--- src/rtl/gpr_wb_arb.sv ---
// -----------------------------------------------------------------------------
// gpr_wb_arb
// Write-port arbiter and pending-write scoreboard for the single-write-port
// GPR file. NUM_SRC writeback requesters share one registered GPR write port
// under round-robin priority; the busy mask tells the issue stage which
// registers still have a write outstanding.
//
// Ports
//   clk       rising-edge clock
//   rst_n     asynchronous active-low reset
//   src_val   per-requester write pending (bit i)
//   src_rdy   one-hot grant, combinational; transfer on src_val[i] & src_rdy[i]
//   src_adr   packed target addresses, slice i = [i*ADR_W +: ADR_W]
//   src_dat   packed write data,       slice i = [i*DAT_W +: DAT_W]
//   wb_hold   suppress all grants this cycle
//   iss_val   issue stage reserves iss_adr this cycle
//   iss_adr   register being reserved
//   busy      pending-write mask (registered), bit r = write to r outstanding
//   wr_en_0   GPR write enable  (registered)
//   wr_adr_0  GPR write address (registered)
//   wr_dat_0  GPR write data    (registered)
// -----------------------------------------------------------------------------
module gpr_wb_arb #(
  parameter int NUM_SRC = 3,
  parameter int ADR_W   = 5,
  parameter int DAT_W   = 32
) (
  input  logic                     clk,
  input  logic                     rst_n,
  input  logic [NUM_SRC-1:0]       src_val,
  output logic [NUM_SRC-1:0]       src_rdy,
  input  logic [NUM_SRC*ADR_W-1:0] src_adr,
  input  logic [NUM_SRC*DAT_W-1:0] src_dat,
  input  logic                     wb_hold,
  input  logic                     iss_val,
  input  logic [ADR_W-1:0]         iss_adr,
  output logic [(1<<ADR_W)-1:0]    busy,
  output logic                     wr_en_0,
  output logic [ADR_W-1:0]         wr_adr_0,
  output logic [DAT_W-1:0]         wr_dat_0
);

  localparam int NREG  = 1 << ADR_W;
  // NUM_SRC is limited to 2..4, so a 2-bit pointer always suffices.
  localparam int PTR_W = 2;

  logic [PTR_W-1:0] ptr_q, ptr_d;
  logic             wr_en_q, wr_en_d;
  logic [ADR_W-1:0] wr_adr_q, wr_adr_d;
  logic [DAT_W-1:0] wr_dat_q, wr_dat_d;
  logic [NREG-1:0]  busy_q, busy_d;

  logic [NUM_SRC-1:0] req_s;
  logic [NUM_SRC-1:0] gnt_s;
  logic [PTR_W-1:0]   gnt_idx_s;
  logic               gnt_any_s;
  logic [NREG-1:0]    set_s;
  logic [NREG-1:0]    clr_s;

  function automatic logic [NREG-1:0] onehot_adr(input logic [ADR_W-1:0] adr);
    logic [NREG-1:0] r;
    r      = '0;
    r[adr] = 1'b1;
    return r;
  endfunction

  // Requests that may compete this cycle; grants are forced off in reset and on hold.
  assign req_s = (rst_n && !wb_hold) ? src_val : '0;

  // Round-robin search starting at ptr_q; first requester found wins.
  always_comb begin
    logic hit_s;
    gnt_s     = '0;
    gnt_idx_s = '0;
    gnt_any_s = 1'b0;
    hit_s     = 1'b0;
    for (int k = 0; k < NUM_SRC; k++) begin
      for (int i = 0; i < NUM_SRC; i++) begin
        // Source i is the k-th candidate when (ptr + k) mod NUM_SRC == i.
        hit_s     = !gnt_any_s && req_s[i] && (i == ((int'(ptr_q) + k) % NUM_SRC));
        gnt_s[i]  = gnt_s[i] | hit_s;
        gnt_idx_s = hit_s ? PTR_W'(i) : gnt_idx_s;
        gnt_any_s = gnt_any_s | hit_s;
      end
    end
  end

  assign src_rdy = gnt_s;

  // Scoreboard update terms: reservation from issue, release by the commit in flight.
  assign set_s = iss_val ? onehot_adr(iss_adr)  : '0;
  assign clr_s = wr_en_q ? onehot_adr(wr_adr_q) : '0;

  // Next-state: commit capture, pointer advance and busy mask.
  always_comb begin
    wr_en_d  = gnt_any_s;
    wr_adr_d = wr_adr_q;
    wr_dat_d = wr_dat_q;
    for (int i = 0; i < NUM_SRC; i++) begin
      wr_adr_d = gnt_s[i] ? src_adr[i*ADR_W +: ADR_W] : wr_adr_d;
      wr_dat_d = gnt_s[i] ? src_dat[i*DAT_W +: DAT_W] : wr_dat_d;
    end
    ptr_d = gnt_any_s ? ((gnt_idx_s == PTR_W'(NUM_SRC - 1)) ? PTR_W'(0) : gnt_idx_s + PTR_W'(1))
                      : ptr_q;
    // Set is applied after clear so an issue to the register being written keeps it busy.
    busy_d = (busy_q & ~clr_s) | set_s;
  end

  // State registers; asynchronous reset drops any in-flight commit.
  always_ff @(posedge clk or negedge rst_n) begin
    if (!rst_n) begin
      ptr_q    <= '0;
      wr_en_q  <= 1'b0;
      wr_adr_q <= '0;
      wr_dat_q <= '0;
      busy_q   <= '0;
    end else begin
      ptr_q    <= ptr_d;
      wr_en_q  <= wr_en_d;
      wr_adr_q <= wr_adr_d;
      wr_dat_q <= wr_dat_d;
      busy_q   <= busy_d;
    end
  end

  assign wr_en_0  = wr_en_q;
  assign wr_adr_0 = wr_adr_q;
  assign wr_dat_0 = wr_dat_q;
  assign busy     = busy_q;

endmodule

--- config.mk ---
export PLATFORM = ihp-sg13g2
export DESIGN_NAME = gpr_wb_arb
export DESIGN_NICKNAME = d
export VERILOG_FILES = /design/src/rtl/gpr_wb_arb.sv
export SDC_FILE = /design/constraint.sdc
export NUM_CORES = 1
export LEC_CHECK = 0
export BUFFER_PORTS_ARGS = -buffer_cell sg13g2_buf_1
export CORE_MARGIN = 18
export CORE_UTILIZATION = 40
export DETAILED_ROUTE_END_ITERATION = 8
export GPL_TIMING_DRIVEN = 0
export PLACE_DENSITY = 0.69
export SETUP_SLACK_MARGIN = 0.5
export SYNTH_ARGS = -nofsm -noshare
export SYNTH_HDL_FRONTEND = slang
export SYNTH_SLANG_ARGS = --single-unit
--- constraint.sdc ---
create_clock -name clk -period 1 [get_ports clk]
set_input_delay 0.2 -clock clk [delete_from_list [all_inputs] [get_ports clk]]
set_output_delay 0.2 -clock clk [all_outputs]
set_load 0.01 [all_outputs]
==> Word-level counts from Yosys, hierarchy flattened <==
Index checks and enable logic that the tools add are counted.
{ "totals": {"reg_bits": 72, "in_bits": 123, "rom_bits": 0, "n_memories": 0, "latch_bits": 0, "mem_bits_rw": 0} }
{ "op_classes": {"n_eq_ne": 7, "n_lt_le_gt_ge": 4, "n_reduce_logical": 33, "addsub": 3, "shifts": 0, "multipliers": 0, "n_mux": 22, "n_bitwise": 17, "div_mod_pow": 3} }
{ "ops": {"columns": ["operator", "count"], "rows": [
  ["32-bit 2-to-1 mux", 5],
  ["2-bit by 32-bit == test with 1-bit output (first input constant)", 3],
  ["3-bit by 32-bit == test with 1-bit output (first input constant)", 3],
  ["32-bit zero test", 3],
  ["32-bit by 3-bit remainder unit with 32-bit output (second input constant)", 2],
  ["32-bit bitwise AND", 1],
  ["3-bit by 3-bit remainder unit with 32-bit output (second input constant)", 1],
  ["32-bit NOT", 1],
  ["32-bit OR", 1],
  ["1-bit logical AND", 20],
  ["2-bit 2-to-1 mux", 8],
  ["5-bit 2-to-1 mux", 3],
  ["1-bit OR", 14],
  ["5-bit by 6-bit < comparator with 1-bit output (second input constant)", 2],
  ["1-bit demux with 5-bit select", 2],
  ["5-bit by 1-bit >= comparator with 1-bit output (second input constant)", 2],
  ["1-bit zero test", 9],
  ["2-bit by 1-bit adder with 3-bit output (second input constant)", 1],
  ["2-bit by 2-bit adder with 3-bit output (second input constant)", 1],
  ["1-bit 2-to-1 mux", 3],
  ["3-bit 2-to-1 mux", 1],
  ["3-bit nonzero test", 1],
  ["2-bit by 1-bit adder with 2-bit output (second input constant)", 1],
  ["2-bit == test (second input constant)", 1]
]} }

==> Longest topological paths before layout <==
Gate-level depths: netlist of the first run.
{ "logic_depth": {"depth_word": 38, "depth_mapped": 7, "ltp_nobuf": 4} }

==> Least setup slack after synthesis of the first run <==
Ideal clock, no wire load.
{ "synth_path": {"kind": "in2reg", "start": "input port src_val[2]", "end": "register wr_dat_q[16], in the netlist wr_dat_0[16]", "path_buffers": 3, "setup_time_ns": 0.133, "cell_stages": 7, "required_time_ns": 0.867, "slack_ns": -0.026, "arrival_ns": 0.893, "path_cell_list": "buf_4 > nor2b_1 > a221oi_1 > buf_8 > buf_16 > and3_1 > a221oi_1"} }
{ "synth_between": {"elab_chain_cells": 29, "elab_cells_between_ends": 36, "cone_classes": "mux (3); bitwise (12); reduce/logical (21)"} }
{ "synth_rtl": {"columns": ["element", "line", "source"], "rows": [
  ["from (decl)", "30", "input logic [NUM_SRC-1:0] src_val,"],
  ["3-bit 2-to-1 mux (*)", "68", "assign req_s = (rst_n && !wb_hold) ? src_val : '0;"],
  ["1-bit logical AND (2 in series)", "80", "hit_s = !gnt_any_s && req_s[i] && (i == ((int'(ptr_q) + k) % NUM_SRC));"],
  ["1-bit OR", "83", "gnt_any_s = gnt_any_s | hit_s;"],
  ["1-bit zero test", "80", null],
  ["1-bit logical AND (2 in series)", "80", null],
  ["1-bit OR", "83", null],
  ["1-bit zero test", "80", null],
  ["1-bit logical AND (2 in series)", "80", null],
  ["(+8 left out)", null, null],
  ["1-bit OR", "83", null],
  ["1-bit zero test", "80", null],
  ["1-bit logical AND (2 in series)", "80", null],
  ["1-bit OR", "83", null],
  ["1-bit zero test", "80", null],
  ["1-bit logical AND (2 in series)", "80", null],
  ["1-bit OR", "81", "gnt_s[i] = gnt_s[i] | hit_s;"],
  ["3-bit nonzero test (no source line) / 32-bit 2-to-1 mux (equally long branches)", null, null],
  ["to (signal assigned)", "121", "wr_dat_q <= wr_dat_d;"],
  ["to (decl)", "50", "logic [DAT_W-1:0] wr_dat_q, wr_dat_d;"]
]} }
Mark *: on every way between the ends. The rest lies on a longest branch, timed or not.
A chain may end at the register's enable or synchronous reset.

==> Worst setup path after layout of the first run <==
{ "layout_path": {"start": "register ptr_q[1]", "end": "register wr_dat_q[1], in the netlist wr_dat_0[1]"} }
{ "layout_between": {"elab_chain_cells": 36, "elab_cells_between_ends": 55, "cone_classes": "add/sub (2); div (3); eq/ne (6); mux (2); bitwise (13); reduce/logical (29)"} }
{ "layout_rtl": {"columns": ["element", "line", "source"], "rows": [
  ["from (decl)", "47", "logic [PTR_W-1:0] ptr_q, ptr_d;"],
  ["from (signal assigned)", "118", "ptr_q <= ptr_d;"],
  ["parallel branches: the longest is 36 deep, another holds 32-bit by 3-bit remainder unit with 32-bit output", null, null]
]} }
Parallel ways; which one is timed is not known.

==> results of run 1 <==
registers in the layout, summed over array words and instances (netlist names):
signal	cells
wr_dat_0	32
wr_adr_0	5
wr_en_0	1
ptr_q	2
busy	32
cells in the final DEF, fill, tap and decap left out, types with 6 or more instances in the layout:
cell type | netlist | routed
dfrbpq_2 | 0 | 38
or3_1 | 37 | 37
o21ai_1 | 105 | 105
dfrbpq_1 | 72 | 34
and3_1 | 38 | 38
buf_2 | 21 | 70
a22oi_1 | 37 | 37
nand3b_1 | 8 | 8
buf_16 | 3 | 35
a221oi_1 | 38 | 38
buf_4 | 5 | 16
nand2_2 | 0 | 6
nor2_1 | 42 | 40
nand3_1 | 41 | 41
inv_1 | 40 | 47
nand2b_1 | 10 | 8
buf_8 | 17 | 95
buf_1 | 17 | 263
critical path, stage by stage, from the launching register on:
cell and delay (ns):
dfrbpq_1 0.19, buf_8 0.08, and2_2 0.09, a21oi_2 0.09, buf_1 0.09, buf_1 0.07, buf_1 0.07, buf_1 0.08
buf_1 0.07, buf_2 0.09, buf_2 0.08, buf_8 0.08, buf_16 0.07, nand3_1 0.06, a221oi_1 0.15
through the flow:
stage	utilization, %	cell area [µm²]	setup TNS [ns]	worst slack [ns]
2_1_floorplan	-	8810	-0.327	-0.0117
3_3_place_gp	48.5	10200	-165.52	-1.84
3_5_place_dp	50.6	10600	-51.16	-1.31
5_1_grt	68.9	14500	-17.60	-0.568
6_report	68.9	14500	-15.44	-0.510
4_1_cts	64.2	13500	-12.18	-0.418
power groups by stage:
stage          combinational (mW)  clock (mW)  sequential, mW
6_report                     4.71        3.61            5.39
5_1_grt                      5.01        3.78            5.46
4_1_cts                      3.98        3.63            5.30
3_5_place_dp                 2.66           0            5.27
3_3_place_gp                 2.45           0            5.27
2_1_floorplan                1.32           0            5.39
what timing repair did:
action | 4_1_cts | 5_1_grt
endpoints found under the setup margin | 203 | 147
setup buffers | 102 | 37
gates resized for setup | 238 | 77
pin swaps | 61 | 32
layer usage:
layer   part of all wire (%)  global-route usage [%]  vias to the layer above
Metal2                    54                    31.4                     2847
Metal5                     0                       0                        -
Metal1                     -                       -                     2928
Metal3                    40                    16.5                      253
Metal4                   5.9                    1.12                        0
layout make-up:
| class | count | area (µm²) | share of cell area [%] |
|---|---|---|---|
| buffer | 63 | 1190 | 8.23 |
| clock buffer | 24 | 800 | 5.52 |
| clock inverter | 8 | 43.5 | 0.301 |
| inverter | 40 | 220 | 1.52 |
| multi-input combinational | 381 | 4020 | 27.8 |
| sequential | 72 | 3600 | 24.8 |
| timing repair buffer | 392 | 4610 | 31.8 |
path summary, 6_finish.rpt:
kind	depth (start not counted)	from	endpoint	slack, ns
worst min-delay path	3	src_dat[72]	wr_dat_0[8]$_DFFE_PN0P_	0.07
max in group asynchronous	4	rst_n	busy[21]$_DFF_PN0_	0.52
worst max-delay path	14	ptr_q[1]$_DFFE_PN0P_	wr_dat_0[1]$_DFFE_PN0P_	-0.51
min in group asynchronous	3	rst_n	wr_dat_0[28]$_DFFE_PN0P_	0.21
worst max register to register	14	ptr_q[1]$_DFFE_PN0P_	wr_dat_0[1]$_DFFE_PN0P_	-0.51
worst min register to register	2	wr_dat_0[24]$_DFFE_PN0P_	wr_dat_0[24]$_DFFE_PN0P_	0.32
kinds of logic (layout without fill, tap and decap cells):
logic type | after synthesis | in the layout | synth area share (%)
buffers and inverters | 103 | 527 | 13.2
flip-flops | 72 | 72 | 40.8
AND/OR/NAND/NOR | 197 | 197 | 23.3
AO/OA/AOI/OAI | 184 | 184 | 22.7
==> impl_summary.md, run 1 <==
Power and ir drop
In this run, the clock network consumes 26.3% of the power. For this design the total switching power over the nets is 3.46 mW. IR analysis of the VDD net gives a maximum drop of 27.6 mV. The part of the total power dissipated in combinational logic is about a third. For this design the static power due to leakage is between 500 and 600 nW. The part of the power in registers is 39.3%. Net switching is between 20% and 30% of the power. The internal power contribution is 10.3 mW. For this design the ratio of total power to cell area is 947 nW/µm². The total chip power is 13.7 mW.

Cells and area
The filler cells instantiated in the layout total 976. Once layout is complete, the cells apart from fillers number 980. The fraction of layout instances using a drive strength above 1 is 28.1%.

The diode insertion count for antenna repair is 0. The number of nets in the final layout is 1,090. Compared with the post-synthesis result, the final layout area differs by 67.8%.

Floorplanning
The number of ports placed on the die boundary is 196. The tapcell count is 0. After floorplanning, the core was sized to cover 21,000 µm². The x dimension of the die is around 180 µm. The floorplan step defined a die boundary enclosing 33,500 µm².

The count of standard-cell rows is 38. The vertical die dimension is ~180 µm. The initial core utilization is 41.1%.

Routing
The post-route antenna net violation count is 0. Dividing the detail-routed via count by the number of cells gives just over 6. The DRC marker count from the first detailed-route iteration is ~480. Summing over every cut layer, the via total after detailed routing is 6,028.

After detailed routing, the average wire length per cell comes to about 31 µm. Summed over all layers, the routed wires come to roughly 31,000 µm. The number of optimization iterations in the first detailed-route pass is 4.

The number of remaining DRC errors is 0. The wire length the detailed router placed on Metal2 is 16,400 µm. The detailed-routed wire length on Metal3 is 12,300 µm. The total Metal4 wirelength after detailed routing is 1800 µm.

Placed design
The number of buffers inserted by port buffering is 192. The congestion estimate from routability-driven global placement came to 0.569. Counting tap cells, the placed design contains a total of 809 instances. The wire-length estimate of the detail-placed layout is between 20,000 and 25,000 µm.

Outcome
The final reports fail on fanout limit, setup timing. The flow ran to the end, but the final reports show violations.

Timing
The count of final hold-check violations came to 0. For the pin with the worst max-slew slack, the measured transition is 0.252 ns. On the final layout, the worst hold slack is 0.0738 ns. The worst slew margin relative to its limit is around 90%.

The number of max-fanout violations in the final report is 1. The time the worst path needs with I/O delays and setup is 1.51 ns. Setup repair after global routing could not meet its margin everywhere. The final max-slew violation count came to 0. The portion of the clock cycle consumed by the worst path in the final layout is 151%. The achievable clock frequency is 0.662 GHz.

The post-route worst setup slack is -0.510 ns. Across the routed clock network, the largest skew measured is roughly 0.0066 ns. Setup violations remaining at the end of the flow were counted as 42.

Global route
Entering global routing, the biggest net connects 17 pins. The total routing usage reported by global routing is 11.8%. The first global-routing pass estimated 44,100 µm of wire.

Summed over all layers, the global routing overflow is 0. The number of global-route vias before repair came to 5,970. The initial antenna violation count is 0.

Worst setup path
For the worst setup path, the data arrival time is 1.66 ns. The kind of end point of the critical path is a flip-flop. Data on the critical path is required at its endpoint by approximately 1.2 ns. The worst setup path is launched from a flip-flop. The critical path is of the flip-flop to flip-flop type.

The top fanout value on the critical path is 8.

Synthesis
After synthesis, flip-flops and latches occupy 40.8% of the total area. The dominant cell type by area after synthesis is dfrbpq_1. The portion of synthesized cell area occupied by the leading cell type is between 40% and 50%.

The netlist area before placement is 8640 µm². The most frequently used cell type in the post-synthesis netlist is o21ai_1. The unique cell type count in the Yosys netlist is 25. The commonest cells after synthesis are o21ai_1, dfrbpq_1, nor2_1. The number of cells produced by synthesis is between 500 and 600. Counting flops and latches in the post-synthesis netlist gives 72. In this run the mean area of a mapped cell was 15.5 µm². For this run, the number of Yosys warnings is 1.

In the post-synthesis netlist, the biggest area contributors are dfrbpq_1, o21ai_1, a221oi_1, and3_1, or3_1. The net count of the mapped netlist is 679. The most used flip-flop cell after synthesis is dfrbpq_1.

Clock network
TritonCTS built the clock tree. The H-tree was split into 4 levels. The clock transition at the register clock pins on the worst setup and hold paths after CTS is about 0.030 ns. The clock insertion delay at the later pin of the skew report is 0.30 ns. The clock sink count is 72. The number of clock buffers added by TritonCTS is 17. The longest clock path from root to sink contains 2 buffers.

Clock tree synthesis selected as its root buffer the cell buf_8. The number of hold buffers added after CTS was 0.

Hold path
The class of the tightest hold or removal check is primary input to flip-flop.

Run
The max-cap violation count is 0.
Power figures use the tool's default switching activity.
==> run 2: changes to the inputs <==
--- a/config.mk
+++ b/config.mk
@@ -9,7 +9,6 @@
 export CORE_MARGIN = 18
 export CORE_UTILIZATION = 40
 export DETAILED_ROUTE_END_ITERATION = 8
-export GPL_TIMING_DRIVEN = 0
 export PLACE_DENSITY = 0.69
 export SETUP_SLACK_MARGIN = 0.5
 export SYNTH_ARGS = -nofsm -noshare
==> run 2 against run 1 <==
The run still ends with fanout limit, setup timing unresolved; clock skew about the same; global-route usage shrank 0.94 points; critical endpoint is now src_rdy[0]; worst setup slack better by 0.28 ns; count of clock-buffer cells in the layout unchanged.
==> impl_summary.md, run 2 (same netlist as run 1, synthesis figures left out) <==
Run
The max-cap violation count is 0 (unchanged).

Floorplanning
The vertical die dimension is 183 µm (unchanged). The number of ports placed on the die boundary is 196 (unchanged). The count of standard-cell rows is 38 (unchanged). The x dimension of the die is 183 µm (unchanged). The tapcell count is 0 (unchanged). The core area is 21,000 µm² (unchanged). The initial core utilization came to 41.1% (unchanged). The die footprint was 33,500 µm² (unchanged).

Timing
Setup repair after global routing could not meet its margin everywhere. The count of endpoints failing setup in the final report is 40 (-4.8%). The final max-slew violation count is 0 (unchanged). The post-route worst setup slack is -0.226 ns (+0.284 ns).

The number of max-fanout violations in the final report came to 1 (unchanged). The worst slew margin relative to its limit is 89.1% (-0.86 points). The count of final hold-check violations came to 0 (unchanged). The final worst clock skew is 0.00696 ns (+0.000378 ns). The achievable clock frequency is 0.816 GHz (+23%).

The transition time at the pin with the least slew margin is 0.274 ns (+0.0216 ns). The portion of the clock cycle consumed by the worst path in the final layout is 123% (-28 points). The time the worst path needs with I/O delays and setup is 1.23 ns (-0.284 ns).

Worst setup path
The worst setup path is of the flip-flop to output pin kind. The buffer and inverter count on the worst path came to 4 (-6). In this design, the largest share of critical-path delay is due to buffers and inverters.

Walking the worst path, the cells encountered are buf_8, inv_4, a21oi_2, buf_8, and3_1, buf_2. The data arrival at the endpoint of the critical path is 1.03 ns (-0.63 ns). The startpoint of the worst setup timing path is ptr_q[0]$_DFFE_PN0P_. The startpoint of the lowest-slack register-to-register path is ptr_q[0]$_DFFE_PN0P_. STA classifies the critical path endpoint as an output pin. The critical path required time is 0.80 ns (-0.35 ns).

The critical path's most frequent cell is buf_8. The top fanout value on the critical path is 4 (-4). The worst setup path is launched from a flip-flop. For this design, the slowest cell found on the critical path is dfrbpq_2. The delay of the slowest cell on the worst path is 0.21 ns (+0.02 ns).

Global route
The initial antenna violation count was 0 (unchanged). The largest net degree at the start of global routing came to 17 (unchanged). The total routing usage reported by global routing was 10.8% (-0.94 points).

The first-pass GRT wire length came to 40,900 µm (-7.3%). The number of global-route vias before repair is 5,743 (-3.8%). The global route total overflow is 0 (unchanged).

Cells and area
The number of filler cells placed in the layout is 1,019 (+4.4%). The core utilization of the finished layout is 65.7% (-3.2 points). The layout overhead on the synthesized area is 60.0%. The leading cell type in the layout, fill and taps excluded is buf_1. The top cell types in the final layout, fill and taps aside, are buf_1, o21ai_1, buf_8.

The non-filler instance count after layout is 947 (-3.4%). The diode insertion count for antenna repair is 0 (unchanged). The number of nets in the final layout is 1,057 (-3.0%). The fraction of layout instances using a drive strength above 1 is 27.9% (-0.18 points).

Clock network
The clock insertion delay at the later pin of the skew report is 0.29 ns (about the same). The root buffer cell is buf_8. The clock sink count is 72 (unchanged). TritonCTS built the clock tree. The total CTS buffers is 17 (unchanged). The count of H-tree levels built during CTS is 4 (unchanged). The clock tree buffer depth was 2 (unchanged).

The clock transition at the register clock pins on the worst setup and hold paths after CTS is 0.03 ns (about the same).

Placed design
The HPWL after detailed placement is 20,300 µm (-7.0%). The number of buffers inserted by port buffering is 195 (+1.6%). The placed cell count is 818 (+1.1%). The final weighted congestion of routability-driven global placement came to 0.557 (-2.1%).

Power and ir drop
The peak supply drop is 12.4 mV (-55%). The power per unit of standard cell area came to 973 nW/µm² (+2.7%). The leakage power came to 594 nW (+4.6%).

Routing
The total Metal4 wirelength after detailed routing is 1790 µm (-0.17%). The average wire length per cell after detail routing was 29.9 µm (-4.1%). The via count is 5,864 (-2.7%). The detailed-routed wire length on Metal3 is 11,400 µm (-7.3%). The number of remaining DRC errors came to 0 (unchanged). The wire length the detailed router placed on Metal2 is 15,000 µm (-8.5%). The number of optimization iterations in the first detailed-route pass came to 5 (+1). The DRC marker count from the first detailed-route iteration is 573 (+21%).

The average vias per placed instance came to 6.19 (+0.67%). The post-route antenna net violation count is 0 (unchanged). The total wire length is 28,300 µm (-7.3%).

Hold path
The min-delay analysis places its worst path in the category primary input to flip-flop. The startpoint of the lowest-slack hold path is src_dat[91].

Outcome
The final reports fail on fanout limit, setup timing. The run finished, with violations left.
## run 2: changes by cell type in the layout (fill, tap and decap cells not counted), moves of 4 or more
cell	change
buf_8	-4
dfrbpq_2	+7
buf_4	+8
buf_1	-15
buf_16	-11
dfrbpq_1	-7
buf_2	-11
## run 2: path summary, 6_finish.rpt
path	endpoint	slack (ns)	cells past startpoint
max	src_rdy[0]	-0.23	6
min	wr_dat_0[27]$_DFFE_PN0P_	0.08	3
max reg2reg	wr_dat_0[7]$_DFFE_PN0P_	-0.21	7
min reg2reg	wr_dat_0[21]$_DFFE_PN0P_	0.31	2
max in group asynchronous	busy[7]$_DFF_PN0_	0.50	5
min in group asynchronous	ptr_q[0]$_DFFE_PN0P_	0.25	3
## run 2: timing repair
item                                    CTS  global route
resized for setup                       180            74
hold endpoints to repair                  0             0
endpoints found under the setup margin  210           204
hold buffers                              0             0
setup buffers                            82            15
pin swaps                                28            39
## run 2: final cells by class
class                      count  area [µm²]  area share [%]
clock inverter                 8        43.5           0.315
sequential                    72        3610            26.1
inverter                      40         223            1.61
clock buffer                  24         800            5.79
multi-input combinational    381        4030            29.1
timing repair buffer         422        5120            37.0
## run 2: layer usage
layer	vias to the layer above	track usage, %	part of all wire [%]
Metal5	-	0	0.23
Metal4	19	0.970	6.3
Metal3	311	15.7	40
Metal2	2681	28.3	53
Metal1	2853	-	-
## run 2: worst min-delay path, cell delays in order
cell,delay [ns]
buf_1,0.05
inv_1,0.03
a221oi_1,0.06
## run 2: where the power goes
group          total (mW)  internal [mW]  switching [mW]
Sequential           5.51           5.04           0.475
Clock                3.60           2.49            1.11
Combinational        4.33           2.52            1.81
## run 2: per-stage QoR
step                      worst slack (ns)  total power, mW  hold slack [ns]  instance area (µm²)  setup TNS [ns]
final                               -0.226             13.4           0.0767                13800           -6.42
after global routing                -0.299             14.0           0.0587                13800           -9.45
after CTS                           -0.218             12.7           0.0571                13100           -5.11
after detailed placement            -0.257             7.87            0.284                10700          -15.41
after global placement              -0.193             7.75            0.278                10700          -12.23
after floorplan                    -0.0117             6.71            0.296                 8810          -0.327
==> run 3: changes to the inputs <==
--- a/config.mk
+++ b/config.mk
@@ -6,10 +6,12 @@
 export NUM_CORES = 1
 export LEC_CHECK = 0
 export BUFFER_PORTS_ARGS = -buffer_cell sg13g2_buf_1
+export CELL_PAD_IN_SITES_DETAIL_PLACEMENT = 2
+export CELL_PAD_IN_SITES_GLOBAL_PLACEMENT = 2
 export CORE_MARGIN = 18
-export CORE_UTILIZATION = 40
+export CORE_UTILIZATION = 29
 export DETAILED_ROUTE_END_ITERATION = 8
-export PLACE_DENSITY = 0.69
+export PLACE_DENSITY = 0.79
 export SETUP_SLACK_MARGIN = 0.5
 export SYNTH_ARGS = -nofsm -noshare
 export SYNTH_HDL_FRONTEND = slang
==> run 3 against run 2 <==
The run still ends with fanout limit, setup timing unresolved; global-route usage is 0.24 points lower; die area is 30% higher; clock power is 3% higher; power is 5.9% higher; sequential power is 1% higher; highest routed layer is now Metal4; sequential share of layout area is 1.7 points lower; register-to-register slack worse by 0.05 ns; cell area is 7.3% higher; worst setup slack worse by 0.074 ns; clock skew is 0.0020 ns higher; utilization is 15 points lower; count of clock-buffer cells in the layout stayed put; largest power group unchanged.
==> impl_summary.md, run 3 (same netlist as run 1, synthesis figures left out) <==
Routing
The total Metal4 wirelength after detailed routing is 1970 µm (+9.9%). The average wire length per cell after detail routing is 40.0 µm (+34%). The post-route antenna net violation count is 0 (unchanged).

The uppermost signal routing layer after detailed routing is Metal4. The via count is 6,447 (+9.9%). The average vias per placed instance was 6.53 (+5.4%).

The number of optimization iterations in the first detailed-route pass is 4 (-1). The detailed-routed wire length on Metal3 came to 14,900 µm (+30%). The number of remaining DRC errors is 0 (unchanged).

The DRC marker count from the first detailed-route iteration came to 475 (-17%). The total wire length is 39,500 µm (+39%). The wire length the detailed router placed on Metal2 is 22,600 µm (+50%).

Floorplanning
The count of standard-cell rows is 45 (+18%). The tapcell count is 0 (unchanged). The core area is 29,300 µm² (+39%).

The die footprint was 43,500 µm² (+30%). The x dimension of the die is 209 µm (+14%). The vertical die dimension is 209 µm (+14%). The initial core utilization is 29.5% (-12 points). The number of ports placed on the die boundary came to 196 (unchanged).

Clock network
The count of H-tree levels built during CTS is 4 (unchanged). The root buffer cell is buf_8. The clock sink count is 72 (unchanged). The clock tree buffer depth is 2 (unchanged). The clock insertion delay at the later pin of the skew report is 0.30 ns (about the same).

The TritonCTS clock tree is built. The clock transition at the register clock pins on the worst setup and hold paths after CTS was 0.03 ns (about the same). The post-cts hold buffer count came to 0 (unchanged). The total CTS buffers came to 17 (unchanged).

Power and ir drop
The power per unit of standard cell area was 960 nW/µm² (-1.3%). The total chip power is 14.2 mW (+5.9%). The peak supply drop is 32.6 mV (+160%). The leakage power is 1040 nW (+76%).

Hold path
The worst hold path endpoint is wr_dat_0[18]$_DFFE_PN0P_. The startpoint of the lowest-slack hold path is src_dat[82]. The number of cells on the worst hold path came to 3 (unchanged). In this run the worst hold path is classified as primary input to flip-flop.

Placed design
The number of buffers inserted by port buffering was 195 (unchanged). The HPWL after detailed placement is 24,200 µm (+19%). The final weighted congestion of routability-driven global placement was 0.592 (+6.2%). The setup slack at placement is -0.246 ns (+0.0109 ns).

Worst setup path
The top fanout value on the critical path was 5 (+1). The critical path required time is 0.80 ns (about the same). The startpoint identified for the worst register-to-register timing path is ptr_q[1]$_DFFE_PN0P_.

The worst setup slack for register-to-register paths is -0.26 ns (-0.05 ns). The kind of end point of the critical path is an output pin. The cell depth of the worst flop-to-flop path is 7 (unchanged).

The end of the worst register-to-register path is wr_adr_0[2]$_DFFE_PN0P_. The worst setup path is launched from a flip-flop. The data arrival at the endpoint of the critical path came to 1.10 ns (+0.07 ns). By startpoint and endpoint, the worst setup path is classified as flip-flop to output pin.

Cells and area
The number of filler cells placed in the layout is 1,840 (+81%). The sequential cell area in the final layout was 3620 µm² (+0.40%). The fraction of layout instances using a drive strength above 1 is 30.2% (+2.3 points). The diode insertion count for antenna repair is 0 (unchanged).

The number of nets in the final layout is 1,098 (+3.9%). In the layout the commonest cells are buf_1, buf_8, o21ai_1. The leading cell type in the layout, fill and taps excluded is buf_1. Compared with the post-synthesis result, the final layout area differs by 71.7%. The multi-input logic area is 4030 µm² (+0.18%).

Outcome
The flow ran to the end, but the final reports show violations. The checks that failed: fanout limit, setup timing.

Timing
The achievable clock frequency came to 0.769 GHz (-5.7%). The final worst clock skew is 0.00892 ns (+0.00196 ns). The count of final hold-check violations is 0 (unchanged).

The count of endpoints failing setup in the final report is 41 (+2.5%). Setup repair after global routing could not meet its margin everywhere. The post-route worst setup slack is -0.300 ns (-0.0744 ns). The worst slew margin relative to its limit is 89.2% (+0.11 points).

The time the worst path needs with I/O delays and setup was 1.30 ns (+0.0744 ns). The number of max-fanout violations in the final report is 1 (unchanged). The portion of the clock cycle consumed by the worst path in the final layout came to 130% (+7.4 points). The final max-slew violation count was 0 (unchanged). The transition time at the pin with the least slew margin came to 0.271 ns (-0.00270 ns).

Global route
The largest net degree at the start of global routing is 17 (unchanged). The total routing usage reported by global routing is 10.6% (-0.24 points). The number of global-route vias before repair is 6,345 (+10%).

The global route total overflow was 0 (unchanged). The initial antenna violation count is 0 (unchanged). The first-pass GRT wire length came to 51,400 µm (+26%).

Run
The max-cap violation count is 0 (unchanged).
==> run 3: cell types whose count changed in the layout (fill, tap and decap cells not counted), moves of 5 or more <==
cell,previous run,this run
dfrbpq_1,27,19
buf_16,24,33
buf_4,24,19
buf_1,248,266
buf_2,59,54
dfrbpq_2,45,53
buf_8,91,115
==> run 3: worst max path at each step <==
stage                               startpoint  cells after the start  slack [ns]                  endpoint
after floorplan           ptr_q[0]$_DFFE_PN0P_                      7       -0.01  wr_dat_0[30]$_DFFE_PN0P_
after global placement              src_val[1]                      7       -0.19   wr_dat_0[7]$_DFFE_PN0P_
after detailed placement            src_val[1]                      7       -0.25   wr_dat_0[7]$_DFFE_PN0P_
after CTS                 ptr_q[1]$_DFFE_PN0P_                      5       -0.26                src_rdy[0]
after global routing      ptr_q[0]$_DFFE_PN0P_                      6       -0.37                src_rdy[0]
final                     ptr_q[0]$_DFFE_PN0P_                      6       -0.30                src_rdy[0]
==> run 3: through the flow <==
step | hold WS (ns) | utilization [%] | setup TNS [ns] | area, µm² | std cells
2_1_floorplan | 0.296 | - | -0.327 | 8810 | 556
3_5_place_dp | 0.288 | 36.9 | -12.12 | 10800 | 814
5_1_grt | 0.0545 | 50.6 | -10.94 | 14800 | 988
6_report | 0.0757 | 50.6 | -8.92 | 14800 | 988
4_1_cts | 0.0488 | 46.5 | -5.89 | 13600 | 936
3_3_place_gp | 0.280 | 36.9 | -8.61 | 10800 | 814
==> run 3: area by class of cell <==
type | count | area share (%)
repair buffers | 463 | 41.2
multi-input cells | 381 | 27.2
flip-flops and latches | 72 | 24.4
clock buffers | 24 | 5.40
inverters | 40 | 1.48
clock inverters | 8 | 0.294
==> run 3: metal layers <==
layer   vias up  track usage [%]
Metal4        0            0.460
Metal2     3272             29.0
Metal5        -                0
Metal3      240             14.5
Metal1     2935                -
==> run 3: what timing repair did <==
item / CTS / global route
pin swaps: 54 / 45
gates resized for setup: 226 / 80
setup buffers: 90 / 52
setup endpoints to repair: 212 / 189
==> run 3: critical path: stages (launching register included) <==
cell and delay, ns:
dfrbpq_2 0.21, nor2b_2 0.14, buf_2 0.12, buf_1 0.09, nand2b_1 0.06, and3_1 0.09, buf_2 0.09
==> run 3: report_power, final <==
part           total, mW  internal, mW  switching (mW)
clock               3.69          2.50            1.19
sequential          5.57          5.05           0.520
combinational       4.97          2.81            2.16
total               14.2          10.4            3.87
